File: config.mk
export PLATFORM = asap7
export DESIGN_NAME = alu_pipe_flat
export DESIGN_NICKNAME = d
export VERILOG_FILES = /design/src/rtl/alu_pipe_if.sv /design/src/rtl/alu_pipe.sv /design/src/flat_wrapper.sv
export SDC_FILE = /design/constraint.sdc
export NUM_CORES = 1
export LEC_CHECK = 0
export ABC_CLOCK_PERIOD_IN_PS = 820
export BUFFER_PORTS_ARGS = -buffer_cell BUFx4_ASAP7_75t_R
export CAP_MARGIN = 20
export CORE_ASPECT_RATIO = 1.1
export CORE_MARGIN = 1
export CORE_UTILIZATION = 57
export CORNER = WC
export DETAILED_ROUTE_END_ITERATION = 7
export PLACE_DENSITY = 0.87
export RECOVER_POWER = 50
export SYNTH_ARGS = -nofsm -noshare
export SYNTH_HDL_FRONTEND = slang
export SYNTH_SLANG_ARGS = --single-unit
export TNS_END_PERCENT = 30
File: constraint.sdc
# times in ps, capacitances in fF
create_clock -name clk -period 820 [get_ports clk]
set_clock_uncertainty 20 [all_clocks]
set_input_delay 0 -clock clk [delete_from_list [all_inputs] [get_ports clk]]
set_output_delay 0 -clock clk [all_outputs]
set_load 1 [all_outputs]
File: src/rtl/alu_pipe_if.sv
// -----------------------------------------------------------------------------
// alu_pipe_if -- request/result bundle for alu_pipe.
//
// Request side : in_valid/in_ready handshake, operands a/b, mode, opsel.
// Result side  : out_valid/out_ready handshake, result, carry, err.
// Optional     : zero, neg, ovf status flags exist only when the macro
//                ALU_PIPE_STATUS_FLAGS_EN is defined.
//
// Modports
//   master : the requester/consumer (drives operands and out_ready).
//   slave  : the ALU itself (drives in_ready and the registered outputs).
// -----------------------------------------------------------------------------
interface alu_pipe_if #(
  parameter int WIDTH = 8
);
  logic             in_valid;
  logic             in_ready;
  logic [WIDTH-1:0] a;
  logic [WIDTH-1:0] b;
  logic             mode;
  logic [2:0]       opsel;
  logic             out_valid;
  logic             out_ready;
  logic [WIDTH-1:0] result;
  logic             carry;
  logic             err;
`ifdef ALU_PIPE_STATUS_FLAGS_EN
  logic             zero;
  logic             neg;
  logic             ovf;
`endif

  modport master (
    output in_valid, a, b, mode, opsel, out_ready,
    input  in_ready, out_valid, result, carry, err
`ifdef ALU_PIPE_STATUS_FLAGS_EN
    , input zero, neg, ovf
`endif
  );

  modport slave (
    input  in_valid, a, b, mode, opsel, out_ready,
    output in_ready, out_valid, result, carry, err
`ifdef ALU_PIPE_STATUS_FLAGS_EN
    , output zero, neg, ovf
`endif
  );
endinterface

File: src/rtl/alu_pipe.sv
// -----------------------------------------------------------------------------
// alu_pipe -- single-stage registered ALU with valid/ready on both sides.
//
// An accepted request ({mode,opsel}, a, b) produces result/err one clock
// later with out_valid set. The output register stalls while the consumer
// withholds out_ready; in_ready = !out_valid || out_ready, so a consume and
// a new accept can happen in the same cycle (one op per cycle).
//
// A carry flag C is kept across operations: arithmetic codes load it with
// the carry-out, shift-left loads it with the shifted-out bit, all other
// codes leave it alone. Subtract-with-borrow (0001) consumes the old C,
// which lets consecutive ops chain for multi-word subtraction.
//
// Ports
//   clk   : clock, rising edge.
//   rst_n : asynchronous active-low reset; clears out_valid/result/err/C.
//   bus   : alu_pipe_if.slave (see interface file for the signal list).
//
// Configuration
//   ALU_PIPE_STATUS_FLAGS_EN : adds registered zero/neg/ovf outputs.
// -----------------------------------------------------------------------------
module alu_pipe #(
  parameter int WIDTH = 8
) (
  input  logic       clk,
  input  logic       rst_n,
  alu_pipe_if.slave  bus
);

  typedef enum logic [3:0] {
    OP_ADD  = 4'b0000,
    OP_SBC  = 4'b0001,
    OP_MOV  = 4'b0010,
    OP_SUB  = 4'b0011,
    OP_INC  = 4'b0100,
    OP_DEC  = 4'b0101,
    OP_ADD1 = 4'b0110,
    OP_AND  = 4'b1000,
    OP_OR   = 4'b1001,
    OP_XOR  = 4'b1010,
    OP_NOT  = 4'b1011,
    OP_SHL  = 4'b1101
  } op_e;

  // Registered state
  logic             out_valid_q, out_valid_d;
  logic [WIDTH-1:0] result_q,    result_d;
  logic             err_q,       err_d;
  logic             carry_q,     carry_d;

  // Datapath
  logic [3:0]       code;
  logic             accept;
  logic             arith;
  logic [WIDTH-1:0] op2;
  logic             cin;
  logic [WIDTH:0]   sum;
  logic [WIDTH-1:0] alu_res;
  logic             alu_err;
  logic             c_upd;
  logic             c_new;

  assign code   = {bus.mode, bus.opsel};
  assign accept = bus.in_valid && bus.in_ready;

  // Every arithmetic code is one adder pass A + op2 + cin at WIDTH+1 bits:
  // subtraction feeds ~B, decrement adds all-ones (so C=1 means no borrow,
  // as for the other subtractions).
  always_comb begin
    // NOTE: every signal written here gets a default first so no path leaves
    // it unassigned -- otherwise synthesis infers a latch.
    arith   = 1'b0;
    op2     = '0;
    cin     = 1'b0;
    alu_res = '0;
    alu_err = 1'b0;
    c_upd   = 1'b0;
    c_new   = carry_q;

    case (code)
      OP_ADD:  begin arith = 1'b1; op2 = bus.b;                 end
      OP_SBC:  begin arith = 1'b1; op2 = ~bus.b; cin = carry_q; end
      OP_SUB:  begin arith = 1'b1; op2 = ~bus.b; cin = 1'b1;    end
      OP_INC:  begin arith = 1'b1;               cin = 1'b1;    end
      OP_DEC:  begin arith = 1'b1; op2 = '1;                    end
      OP_ADD1: begin arith = 1'b1; op2 = bus.b;  cin = 1'b1;    end
      OP_MOV:  alu_res = bus.a;
      OP_AND:  alu_res = bus.a & bus.b;
      OP_OR:   alu_res = bus.a | bus.b;
      OP_XOR:  alu_res = bus.a ^ bus.b;
      OP_NOT:  alu_res = ~bus.a;
      OP_SHL:  begin
        alu_res = {bus.a[WIDTH-2:0], 1'b0};
        c_upd   = 1'b1;
        c_new   = bus.a[WIDTH-1];
      end
      default: alu_err = 1'b1;
    endcase

    sum = {1'b0, bus.a} + {1'b0, op2} + {{WIDTH{1'b0}}, cin};
    if (arith) begin
      alu_res = sum[WIDTH-1:0];
      c_upd   = 1'b1;
      c_new   = sum[WIDTH];
    end
  end

  // Output register: load on accept, drop valid on a bare consume, else hold.
  always_comb begin
    out_valid_d = accept || (out_valid_q && !bus.out_ready);
    result_d    = accept ? alu_res : result_q;
    err_d       = accept ? alu_err : err_q;
    carry_d     = (accept && c_upd) ? c_new : carry_q;
  end

  // NOTE: sequential state uses non-blocking assignments so every flop samples
  // the pre-edge values, independent of statement order.
  always_ff @(posedge clk or negedge rst_n) begin
    if (!rst_n) begin
      out_valid_q <= 1'b0;
      result_q    <= '0;
      err_q       <= 1'b0;
      carry_q     <= 1'b0;
    end else begin
      out_valid_q <= out_valid_d;
      result_q    <= result_d;
      err_q       <= err_d;
      carry_q     <= carry_d;
    end
  end

  assign bus.in_ready  = !out_valid_q || bus.out_ready;
  assign bus.out_valid = out_valid_q;
  assign bus.result    = result_q;
  assign bus.err       = err_q;
  assign bus.carry     = carry_q;

`ifdef ALU_PIPE_STATUS_FLAGS_EN
  logic zero_q, zero_d;
  logic neg_q,  neg_d;
  logic ovf_q,  ovf_d;
  logic ovf_new;

  // Signed overflow: both adder inputs share a sign and the sum's sign differs.
  assign ovf_new = arith && (bus.a[WIDTH-1] == op2[WIDTH-1])
                         && (sum[WIDTH-1] != bus.a[WIDTH-1]);

  always_comb begin
    zero_d = accept ? (alu_res == '0)      : zero_q;
    neg_d  = accept ? alu_res[WIDTH-1]     : neg_q;
    ovf_d  = accept ? ovf_new              : ovf_q;
  end

  always_ff @(posedge clk or negedge rst_n) begin
    if (!rst_n) begin
      zero_q <= 1'b0;
      neg_q  <= 1'b0;
      ovf_q  <= 1'b0;
    end else begin
      zero_q <= zero_d;
      neg_q  <= neg_d;
      ovf_q  <= ovf_d;
    end
  end

  assign bus.zero = zero_q;
  assign bus.neg  = neg_q;
  assign bus.ovf  = ovf_q;
`else
  // Status flags disabled: no zero/neg/ovf state or ports.
`endif

endmodule

File: src/flat_wrapper.sv
// flat-port wrapper written by rule: the top's interface ports become plain ports
module alu_pipe_flat 
#(
  parameter int WIDTH = 8
)
  (clk, rst_n, bus_in_valid, bus_a, bus_b, bus_mode, bus_opsel, bus_out_ready, bus_in_ready, bus_out_valid, bus_result, bus_carry, bus_err);
  alu_pipe_if #(.WIDTH(WIDTH)) bus_i ();
  input  logic clk;
  input  logic rst_n;
  input wire logic [$bits(bus_i.in_valid)-1:0] bus_in_valid;
  input wire logic [$bits(bus_i.a)-1:0] bus_a;
  input wire logic [$bits(bus_i.b)-1:0] bus_b;
  input wire logic [$bits(bus_i.mode)-1:0] bus_mode;
  input wire logic [$bits(bus_i.opsel)-1:0] bus_opsel;
  input wire logic [$bits(bus_i.out_ready)-1:0] bus_out_ready;
  output wire logic [$bits(bus_i.in_ready)-1:0] bus_in_ready;
  output wire logic [$bits(bus_i.out_valid)-1:0] bus_out_valid;
  output wire logic [$bits(bus_i.result)-1:0] bus_result;
  output wire logic [$bits(bus_i.carry)-1:0] bus_carry;
  output wire logic [$bits(bus_i.err)-1:0] bus_err;
  assign bus_i.in_valid = bus_in_valid;
  assign bus_i.a = bus_a;
  assign bus_i.b = bus_b;
  assign bus_i.mode = bus_mode;
  assign bus_i.opsel = bus_opsel;
  assign bus_i.out_ready = bus_out_ready;
  assign bus_in_ready = bus_i.in_ready;
  assign bus_out_valid = bus_i.out_valid;
  assign bus_result = bus_i.result;
  assign bus_carry = bus_i.carry;
  assign bus_err = bus_i.err;
  alu_pipe #(.WIDTH(WIDTH)) u_core (.clk(clk), .rst_n(rst_n), .bus(bus_i));
endmodule
# Word level (Yosys, flattened, before mapping)
# Cells that the tools add are included.
# classes
n_eq_ne,11
add_sub_neg,2
n_bitwise,5
reduce_logical,15
mux,10
# ops
cell,count
one-hot mux 8 bit (6 select lines),1
one-hot mux 8 bit (3 select lines),1
equality test 4 bit (second input constant),5
inverter 8 bit,2
equality test 4 x 3 -> 1 bit (second input constant),3
OR reduction 12 bit,1
adder 8 x 8 -> 9 bit,1
adder 9 x 1 -> 9 bit,1
AND 8 bit,1
equality test 4 x 2 -> 1 bit (second input constant),2
two-way mux 8 bit,1
OR 8 bit,1
XOR 8 bit,1
two-way mux 1 bit,6
OR reduction 6 bit,1
equality test 4 x 1 -> 1 bit (second input constant),1
zero test 4 bit,1
OR reduction 2 bit,2
logical AND 1 bit,3
OR reduction 3 bit,1
zero test 1 bit,2
logical OR 1 bit,2
one-hot mux 1 bit (2 select lines),1
AND reduction 2 bit,1
nonzero test 2 bit,1
# totals
reg_bits,11
inputBits,24
out_inout_bits,12

# Logic depth before layout (Yosys ltp)
# Gate-level depths: netlist of run 1.
# logic_depth
depth_word,6
mapped_depth,16
mapped_depth_nobuf,14

# Least setup slack after synthesis of run 1
# Ideal clock, no wire load.
# synth_timing
path_type,register -> register
from,"reg u_core.carry_q, in the netlist u_core.bus.carry"
to,"reg u_core.result_q[6], in the netlist u_core.bus.result[6]"
n_path_buf,1
t_arrival_ps,689.8
synth_period_minus_slack_ps,720.4
setup_slack_ps,99.6
stages_incl_launch_ff,16
cell_sequence,DFFASRHQNx1 INVx1 OA211x2 AO21x1 NAND2x1 FAx1 FAx1 INVx1 AND2x2 AO31x2 OA33x2 MAJx2 OA21x2 OR3x1 OA211x2 BUFx6f
# synth_via
elab_chain_cells,3
# synth_rtl
element,line,rtl
from (decl),alu_pipe.sv:49,"logic carry_q, carry_d;"
from (signal assigned),alu_pipe.sv:128,carry_q <= carry_d;
one-hot mux 1 bit (2 select lines),alu_pipe.sv:80,case (code)
adder 9 x 1 -> 9 bit,alu_pipe.sv:100,"sum = {1'b0, bus.a} + {1'b0, op2} + {{WIDTH{1'b0}}, cin};"
two-way mux 8 bit,alu_pipe.sv:101,if (arith) begin
to (signal assigned),alu_pipe.sv:126,result_q <= result_d;
to (decl),alu_pipe.sv:47,"logic [WIDTH-1:0] result_q, result_d;"
# No other way between the ends.
# A chain may end at the register's enable or synchronous reset.

# Worst setup path in the final report of run 1
# Same ends and word-level chain as after synthesis.

==> results of run 1 <==
layer usage:
metal  global-route usage, %  up-vias  wire, um
M1                         -      874         -
M2                      19.9     1210       188
M3                      18.5      149       269
M4                      2.34       24        64
M5                      2.58        0        16
M6                         0        0         0
M7                         0        -         0
power by group:
part,switching [mW],internal [mW],total (mW)
clock network,0.00377,0.00383,0.00761
logic,0.0157,0.0187,0.0346
registers,0.00151,0.0141,0.0157
total,0.0210,0.0366,0.0579
cell type report:
cell class	count	area, um^2
multi-input cells	175	19.1
fillers	248	12.2
repair buffers	44	4.23
flip-flops and latches	11	4.17
well taps	50	1.46
inverters	24	1.06
tie cells	11	0.481
clock buffers	4	0.292
logic make-up after synthesis:
| group | share of synthesized area [%] |
|---|---|
| and+or+nand+nor | 24.2 |
| DFF | 16.1 |
| xor gates and xnor gates | 6.88 |
| AOI/OAI and AO/OA | 38.9 |
| adders and majority gates | 4.12 |
| other | 0.169 |
| buffers and inverters | 9.64 |
cell usage after synthesis (all sizes together):
| library cell | instances |
|---|---|
| XNOR2 | 6 |
| AND2 | 9 |
| AO211 | 1 |
| OA211 | 15 |
| AND4 | 5 |
| NAND3 | 1 |
| NOR3 | 1 |
| OR3 | 8 |
| OR2 | 4 |
| AOI21 | 4 |
| AO31 | 2 |
| INV | 24 |
| AO33 | 1 |
| NOR2 | 12 |
| AO221 | 3 |
| BUF | 16 |
| AND3 | 10 |
| OA22 | 1 |
| MAJ | 5 |
| DFFASRHQN | 11 |
| NAND2 | 19 |
| AO21 | 33 |
| OA21 | 11 |
| AOI211 | 6 |
| FA | 2 |
| OA33 | 1 |
| AO32 | 3 |
| OAI21 | 6 |
| XOR2 | 5 |
| AOI22 | 1 |
| TIEHI | 1 |
tightest hold or removal path: stages:
cell and delay (ps):
BUFx4 35, XOR2x2 38, NAND3x1 12, AND3x1 22
path summary, 6_finish.rpt:
| check | from | end |
|---|---|---|
| max reg2reg | u_core.bus.carry | u_core.bus.result[6] |
| min | bus_a[5] | u_core.bus.result[5] |
| max in group asynchronous | rst_n | u_core.bus.result[1] |
| min reg2reg | u_core.bus.result[3] | u_core.bus.result[3] |
| max | u_core.bus.carry | u_core.bus.result[6] |
| min in group asynchronous | rst_n | u_core.bus.result[5] |
stage by stage:
step / setup WS [ps] / utilization [%] / area [um^2]
after floorplan: 99.6 / - / 26.3
final: 95.7 / 71.7 / 30.8
after CTS: 96.5 / 71.7 / 30.8
after detailed placement: 99.2 / 69.5 / 29.9
after global placement: 108 / 69.5 / 29.9
after global routing: 77.7 / 71.7 / 30.8
state kept, by name, indices dropped and copies added, names as in the netlist:
register              cells
u_core.bus.err            1
u_core.bus.carry          1
u_core.bus.result         8
u_core.bus.out_valid      1
timing repair:
item,CTS,global route
gates resized for setup,0,0
hold endpoints to repair,13,0
hold buffers,9,0
setup endpoints to repair,0,0
==> results.toml, run 1 <==
[clock_tree]
path_clk_slew_ps = 31
cts_num_sinks = 11
htreeDepth = 1
root_buffer = "BUFx2"
cts_setup_buffers = 0
numCtsBuffers = 3
clk_latency_ps = 58
clockBufferDepth = 2
cts_tree = "built"

[setup_path]
critical_path.slowest_cell = "DFFASRHQNx1"
worst-path-buf-inv = 2
cp-start-kind = "flop"
r2r_slack_ps = 96
max_stage_delay_ps = 96
cpLargestDelayFamily = "compound AO/OA/AOI/OAI gates"
worstPathMaxFanout = 3
crit_chain = "INVx1, OA211x2, AO21x1, NAND2x1, FAx1, FAx1, INVx1, AND2x2, AO31x2, OA33x2, MAJx2, OA21x2, OR3x1, OA211x2"
critPathKind = "flop to flop"
cp.arrival_ps = 759
critPathCaptureType = "flop"
worstSetupPathDepth = 14
rr_worst_depth = 14
required_ps = 855

[global_routing]
grt_pass1_wl_um = 875
overflow = 0
grt_pass1_vias = 1960
grt_use_total_pct = 8.97
grt_max_degree = 22

[yosys]
ys_warn_count = 1
avgSynthCellArea_um2 = 0.114
synth.distinct_cells = 35
netlist_instances = 227
ys_seq_area_share_pct = 16.1
synth_top_area_cell = "DFFASRHQNx1"
synth_area_um2 = 25.9
synth.top_cells.by_area = "DFFASRHQNx1 16%, AO21x1 11%, OA211x2 6.8%, NAND2x1 6.4%, OA21x2 4.3%"
synth_top_area_share_pct = 16.1
synth_seq_cells = 11

[timing]
finalCriticalPeriod_ps = 724
tightest_slew_ps = 236
timing.setup.tns_ps = 0
setup_viol = 0
fmax_mhz = 1380
slew_violations = 0
period_share_pct = 88.3
finalHoldViolCount = 0
slew_headroom_pct = 26.3
fin_hold_ws_ps = 3.40
rsz0062_at_grt = "false"

[routing]
avgViaCountPerCell = 7.08
num_vias = 2257
drtIter0Drc = 38
drc = 0
drt_wl_total_um = 539
drt_pass1_iterations = 4
wl_per_cell_um = 1.69
ant_nets = 0

[power_and_ir_drop]
powerDensity_nw_per_um2 = 1880
ir_worst_vdd_uv = 458
p_leak_nw = 319
power_mw = 0.0579

[cells_and_area]
final_cells = 319
layout_common_cells = "35 x BUFx4, 33 x AO21x1, 23 x INVx1"
fin_nets = 296
syn_to_final_growth_pct = 19.3
antenna_cells = 0
drive_gt1_share_pct = 40.5
final_common_cell = "BUFx4"

[placed_design]
dp_hpwl_um = 417
io_buffer_count = 35
placedCellCount = 306
gp_congestion = 0.490

[flow_run]
maxCapViolCount = 0

[min_path]
whs_path_depth = 4
hp-class = "input pin to flop"

[status]
outcome = "finished clean"

[floorplan]
io_pins = 36
initial_core_util_pct = 60.1
die_area_um2 = 76.3
rows = 25
die_y_um = 9.06
die_x_um = 8.42
core_area_um2 = 43.0
Note: power is estimated with default switching activity, not from simulation.
==> run 2: changes to the inputs <==
--- a/config.mk
+++ b/config.mk
@@ -10,10 +10,10 @@
 export CAP_MARGIN = 20
 export CORE_ASPECT_RATIO = 1.1
 export CORE_MARGIN = 1
-export CORE_UTILIZATION = 57
+export CORE_UTILIZATION = 31
 export CORNER = WC
 export DETAILED_ROUTE_END_ITERATION = 7
-export PLACE_DENSITY = 0.87
+export PLACE_DENSITY = 0.56
 export RECOVER_POWER = 50
 export SYNTH_ARGS = -nofsm -noshare
 export SYNTH_HDL_FRONTEND = slang
==> run 2 against run 1 <==
Compared with the run above:
- total power increased by 0.56%
- combinational power about the same
- non-clock buffer count increased by 1
- core utilization decreased by 33 points
- via count decreased by 4.6%
- clock-buffer cell count unchanged
- wire length increased by 11%
- first-iteration DRC count decreased by 2.6%
- global-route usage decreased by 2.9 points
- highest routed layer unchanged
==> results.toml, run 2 (synthesis gave the netlist of run 1 again) <==
[status]
outcome = "finished clean"

[setup_path]
critPathCaptureType = "flop"
crit_chain = "INVx1, OA211x2, AO21x1, NAND2x1, FAx1, FAx1, INVx1, AND2x2, AO31x2, OA33x2, MAJx2, OA21x2, OR3x1, OA211x2"
r2r-start = "u_core.bus.carry"
cp-start-kind = "flop"
required_ps = 858
crit_start = "u_core.bus.carry"
critPathKind = "flop to flop"
rr_worst_depth = 14
r2r-end = "u_core.bus.result[6]"
cpLargestDelayFamily = "compound AO/OA/AOI/OAI gates"
endpoint = "u_core.bus.result[6]"
worst-path-buf-inv = 2
max_stage_delay_ps = 99
worstSetupPathDepth = 14
worstPathMaxFanout = 3
r2r_slack_ps = 86
cp.arrival_ps = 771
critical_path.slowest_cell = "DFFASRHQNx1"

[cells_and_area]
syn_to_final_growth_pct = 21.8
antenna_cells = 0
multi_input_area_um2 = 19.1
layout_common_cells = "35 x BUFx4, 33 x AO21x1, 23 x INVx1"
nFillCells = 446
drive_gt1_share_pct = 40.7
fin_nets = 297
fin_area_um2 = 31.5
postLayoutCoreUtil_pct = 38.6
seqCellArea_um2 = 4.17
final_common_cell = "BUFx4"
largest_reg_flops = 8

[timing]
fin_hold_ws_ps = 5.26
slew_violations = 0
finalHoldViolCount = 0
rsz0062_at_grt = "false"
finalCriticalPeriod_ps = 734
tightest_slew_ps = 230
period_share_pct = 89.5
slew_headroom_pct = 28.0
fmax_mhz = 1360
setup_viol = 0
timing.setup.tns_ps = 0

[clock_tree]
htreeDepth = 1
cts_num_sinks = 11
clk_latency_ps = 60
root_buffer = "BUFx2"
cts_setup_buffers = 0
numCtsBuffers = 3
clockBufferDepth = 2
cts_tree = "built"
cts_resized = 0
path_clk_slew_ps = 34

[power_and_ir_drop]
powerDensity_nw_per_um2 = 1850
p_int_mw = 0.0367
power_frac_comb_pct = 59.6
p_leak_nw = 320
power_mw = 0.0582
power_frac_seq_pct = 26.9
pwr-share-clk_pct = 13.6
ir_worst_vdd_uv = 407
swShare_pct = 36.5
p_sw_mw = 0.0212

[floorplan]
io_pins = 36
die_y_um = 11.6
initial_core_util_pct = 31.7
rows = 35
core_area_um2 = 81.6
die_area_um2 = 124
die_x_um = 10.7

[placed_design]
dpl_cell_area_um2 = 30.5
dp_hpwl_um = 485
gp_congestion = 0.527
io_buffer_count = 35

[global_routing]
grt_pass1_vias = 1973
grt_use_total_pct = 6.02
grt_pass1_wl_um = 974
grt_max_degree = 22
overflow = 0

[routing]
ant_nets = 0
num_vias = 2153
drtIter0Drc = 37
drt_pass1_iterations = 3
avgViaCountPerCell = 6.33
drc = 0
drt_wl_total_um = 600
wl_per_cell_um = 1.76

[min_path]
hp-class = "input pin to flop"

[flow_run]
maxCapViolCount = 0
run 2: cell count changes in the layout (fill, tap and decap cells not counted), sizes merged:
cell	delta
BUF	+1
run 2: how the worst min path moves through the flow:
| stage | slack, ps | startpoint | to | depth (start not counted) |
|---|---|---|---|---|
| 2_1_floorplan | -48 | rst_n | u_core.bus.carry | 0 |
| 3_3_place_gp | -12 | rst_n | u_core.bus.result[6] | 1 |
| 3_5_place_dp | -12 | rst_n | u_core.bus.result[6] | 1 |
| 4_1_cts | 5 | bus_a[0] | u_core.bus.result[1] | 4 |
| 5_1_grt | 6 | bus_a[0] | u_core.bus.result[1] | 4 |
| 6_report | 5 | bus_a[0] | u_core.bus.result[1] | 4 |
run 2: area by class of cell:
type	count	area share (%)
clock buffer	4	0.926
inverter	24	3.38
multi-input combinational	175	60.8
sequential	11	13.2
tap	70	6.48
tie	11	1.53
timing repair buffer	45	13.7
run 2: power groups by stage:
stage / combinational [mW] / clock, mW / sequential [mW]
4_1_cts: 0.0349 / 0.00811 / 0.0157
3_3_place_gp: 0.0342 / 0 / 0.0159
3_5_place_dp: 0.0342 / 0 / 0.0159
5_1_grt: 0.0366 / 0.00859 / 0.0158
6_report: 0.0347 / 0.00791 / 0.0156
2_1_floorplan: 0.0253 / 0 / 0.0157
run 2: worst reg2reg max path: stages (launching register included):
cell and delay (ps):
DFFASRHQNx1 99, INVx1 28, OA211x2 51, AO21x1 38, NAND2x1 24, FAx1 57
FAx1 74, INVx1 26, AND2x2 36, AO31x2 29, OA33x2 62, MAJx2 52
OA21x2 42, OR3x1 41, OA211x2 53
run 2: timing repair:
| action | CTS | global route |
|---|---|---|
| setup endpoints to repair | 0 | 0 |
| hold buffers | 10 | 0 |
| endpoints found under the hold margin | 14 | 0 |
run 2: metal layers:
layer,GRT usage (%),wire (um),vias up
M5,1.95,16,0
M4,0.732,42,19
M2,15.0,261,1154
M7,0,0,-
M1,-,-,876
M3,11.5,279,104
M6,0,0,0
run 2: metrics by stage:
stage | setup WS, ps | instances
finish | 86.3 | 340
global route | 64.0 | 340
CTS | 90.2 | 340
detailed placement | 95.0 | 326
global placement | 103 | 326
floorplan | 99.6 | 237
==> run 3: changes to the inputs <==
--- a/config.mk
+++ b/config.mk
@@ -12,6 +12,7 @@
 export CORE_MARGIN = 1
 export CORE_UTILIZATION = 31
 export CORNER = WC
+export CTS_BUF_LIST = BUFx8_ASAP7_75t_R
 export DETAILED_ROUTE_END_ITERATION = 7
 export PLACE_DENSITY = 0.56
 export RECOVER_POWER = 50
==> constraint.sdc (replaced) <==
# times in ps, capacitances in fF
create_clock -name clk -period 820 [get_ports clk]
set_clock_uncertainty 20 [all_clocks]
set_input_delay 164 -clock clk [delete_from_list [all_inputs] [get_ports clk]]
set_output_delay 164 -clock clk [all_outputs]
set_load 1 [all_outputs]
==> run 3 against run 2 <==
Compared with the run above:
- design area increased by 1.5%
- final cell count rose by 0.88%
- total power increased by 12%
- critical path depth grew 1
- via count up 3.2%
- clock-buffer cell count fell by 1
- clock power up 81%
- critical path type is now input pin to flop
- largest power group unchanged
==> results.toml, run 3 (synthesis gave the netlist of run 1 again) <==
[status]
outcome = "finished clean"

[cells_and_area]
nFillCells = 445
postLayoutCoreUtil_pct = 39.2
layout_common_cells = "34 x BUFx4, 33 x AO21x1, 24 x INVx1"
drive_gt1_share_pct = 41.0
syn_to_final_growth_pct = 23.7
antenna_cells = 0
largest_reg_flops = 8
final_cells = 343
final_common_cell = "BUFx4"
fin_nets = 300

[global_routing]
grt_max_degree = 15
grt_pass1_wl_um = 963
overflow = 0
grt_pass1_vias = 2084
grt_use_total_pct = 5.89

[routing]
drtIter0Drc = 65
m2_length_um = 244
dr_wl_m3_um = 297
drt_pass1_iterations = 2
drc = 0
drt_wl_total_um = 595
wl_per_cell_um = 1.73
num_vias = 2222
ant_nets = 0
avgViaCountPerCell = 6.48
m4_length_um = 37

[placed_design]
dp_slack_ps = 3.54
dp_hpwl_um = 498
placedCellCount = 339
io_buffer_count = 35
gp_congestion = 0.510

[timing]
fmax_mhz = 1340
period_share_pct = 91.2
rsz0062_at_grt = "false"
tightest_slew_ps = 126
timing.setup.tns_ps = 0
slew_headroom_pct = 60.5
slew_violations = 0
finalHoldViolCount = 0
finalCriticalPeriod_ps = 748
timing.final.ws_setup_ps = 72.0
setup_viol = 0

[clock_tree]
clockBufferDepth = 2
path_clk_slew_ps = 17
cts_num_sinks = 11
holdBufCountCts = 0
htreeDepth = 1
cts_setup_buffers = 0
cts_tree = "built"
cts_resized = 0
clk_latency_ps = 60
root_buffer = "BUFx8"
numCtsBuffers = 3

[min_path]
hp-class = "flop to flop"
whs_path_depth = 1
min_from = "u_core.bus.result[4]"

[floorplan]
rows = 35
die_x_um = 10.7
die_y_um = 11.6
core_area_um2 = 81.6
io_pins = 36
initial_core_util_pct = 31.7
die_area_um2 = 124

[power_and_ir_drop]
ir_worst_vdd_uv = 474
power_mw = 0.0650
pwr-share-clk_pct = 22.0
power_frac_seq_pct = 24.2
p_sw_mw = 0.0218
swShare_pct = 33.5
power_frac_comb_pct = 53.8
p_int_mw = 0.0429
powerDensity_nw_per_um2 = 2030
p_leak_nw = 330

[setup_path]
crit_start = "bus_opsel[2]"
rr_worst_depth = 14
critPathCaptureType = "flop"
worstPathMaxFanout = 6
r2r-start = "u_core.bus.carry"
required_ps = 851
critical_path.slowest_cell = "FAx1"
critPathKind = "input pin to flop"
cp.arrival_ps = 779
crit_chain = "BUFx4, INVx1, OA211x2, AO21x1, NAND2x1, FAx1, FAx1, INVx1, AND2x2, AO31x2, OA33x2, MAJx2, OA21x2, OR3x1, OA211x2"
max_stage_delay_ps = 64
cp-start-kind = "input pin"

[flow_run]
maxCapViolCount = 0
[run 3: critical path, delay by kind of cell]
kind | cells | cell delay, ps
AOI/OAI and AO/OA | 6 | 279
adders and majority gates | 3 | 158
buffers and inverters | 3 | 78
and+or+nand+nor | 3 | 99
[run 3: final timing paths]
kind / end / slack [ps]
min in group asynchronous: u_core.bus.result[7] / 87
max reg2reg: u_core.bus.result[6] / 105
min reg2reg: u_core.bus.result[4] / 64
max: u_core.bus.result[6] / 72
max in group asynchronous: u_core.bus.result[2] / 673
min: u_core.bus.result[4] / 64
[run 3: routing by layer]
layer  vias up  share of wire [%]  GRT usage, %
M1         882                  -             -
M2        1227                 41          13.3
M3          94                 50          12.5
M4          19                6.2         0.932
M5           0                2.7          1.64
M6           0                  0             0
M7           -                  0             0
[run 3: power by group through the flow]
| stage | clock [mW] | sequential, mW | combinational, mW |
|---|---|---|---|
| after global routing | 0.0148 | 0.0159 | 0.0370 |
| after floorplan | 0 | 0.0157 | 0.0258 |
| after detailed placement | 0 | 0.0159 | 0.0353 |
| after global placement | 0 | 0.0159 | 0.0352 |
| final | 0.0143 | 0.0158 | 0.0350 |
| after CTS | 0.0143 | 0.0158 | 0.0354 |
[run 3: through the flow]
step	hold slack [ps]	instance area, um^2
after floorplan	60.4	26.7
after global routing	66.9	32.0
after detailed placement	64.9	31.4
final	63.5	32.0
after CTS	65.2	32.0
after global placement	64.2	31.4
[run 3: cell type report]
| cell class | count | area [um^2] | area share, % |
|---|---|---|---|
| multi-input combinational | 175 | 19.1 | 59.9 |
| timing repair buffer | 48 | 4.51 | 14.1 |
| sequential | 11 | 4.17 | 13.0 |
| tap | 70 | 2.04 | 6.38 |
| inverter | 24 | 1.06 | 3.33 |
| clock buffer | 3 | 0.525 | 1.64 |
| tie | 11 | 0.481 | 1.50 |
| clock inverter | 1 | 0.0437 | 0.137 |
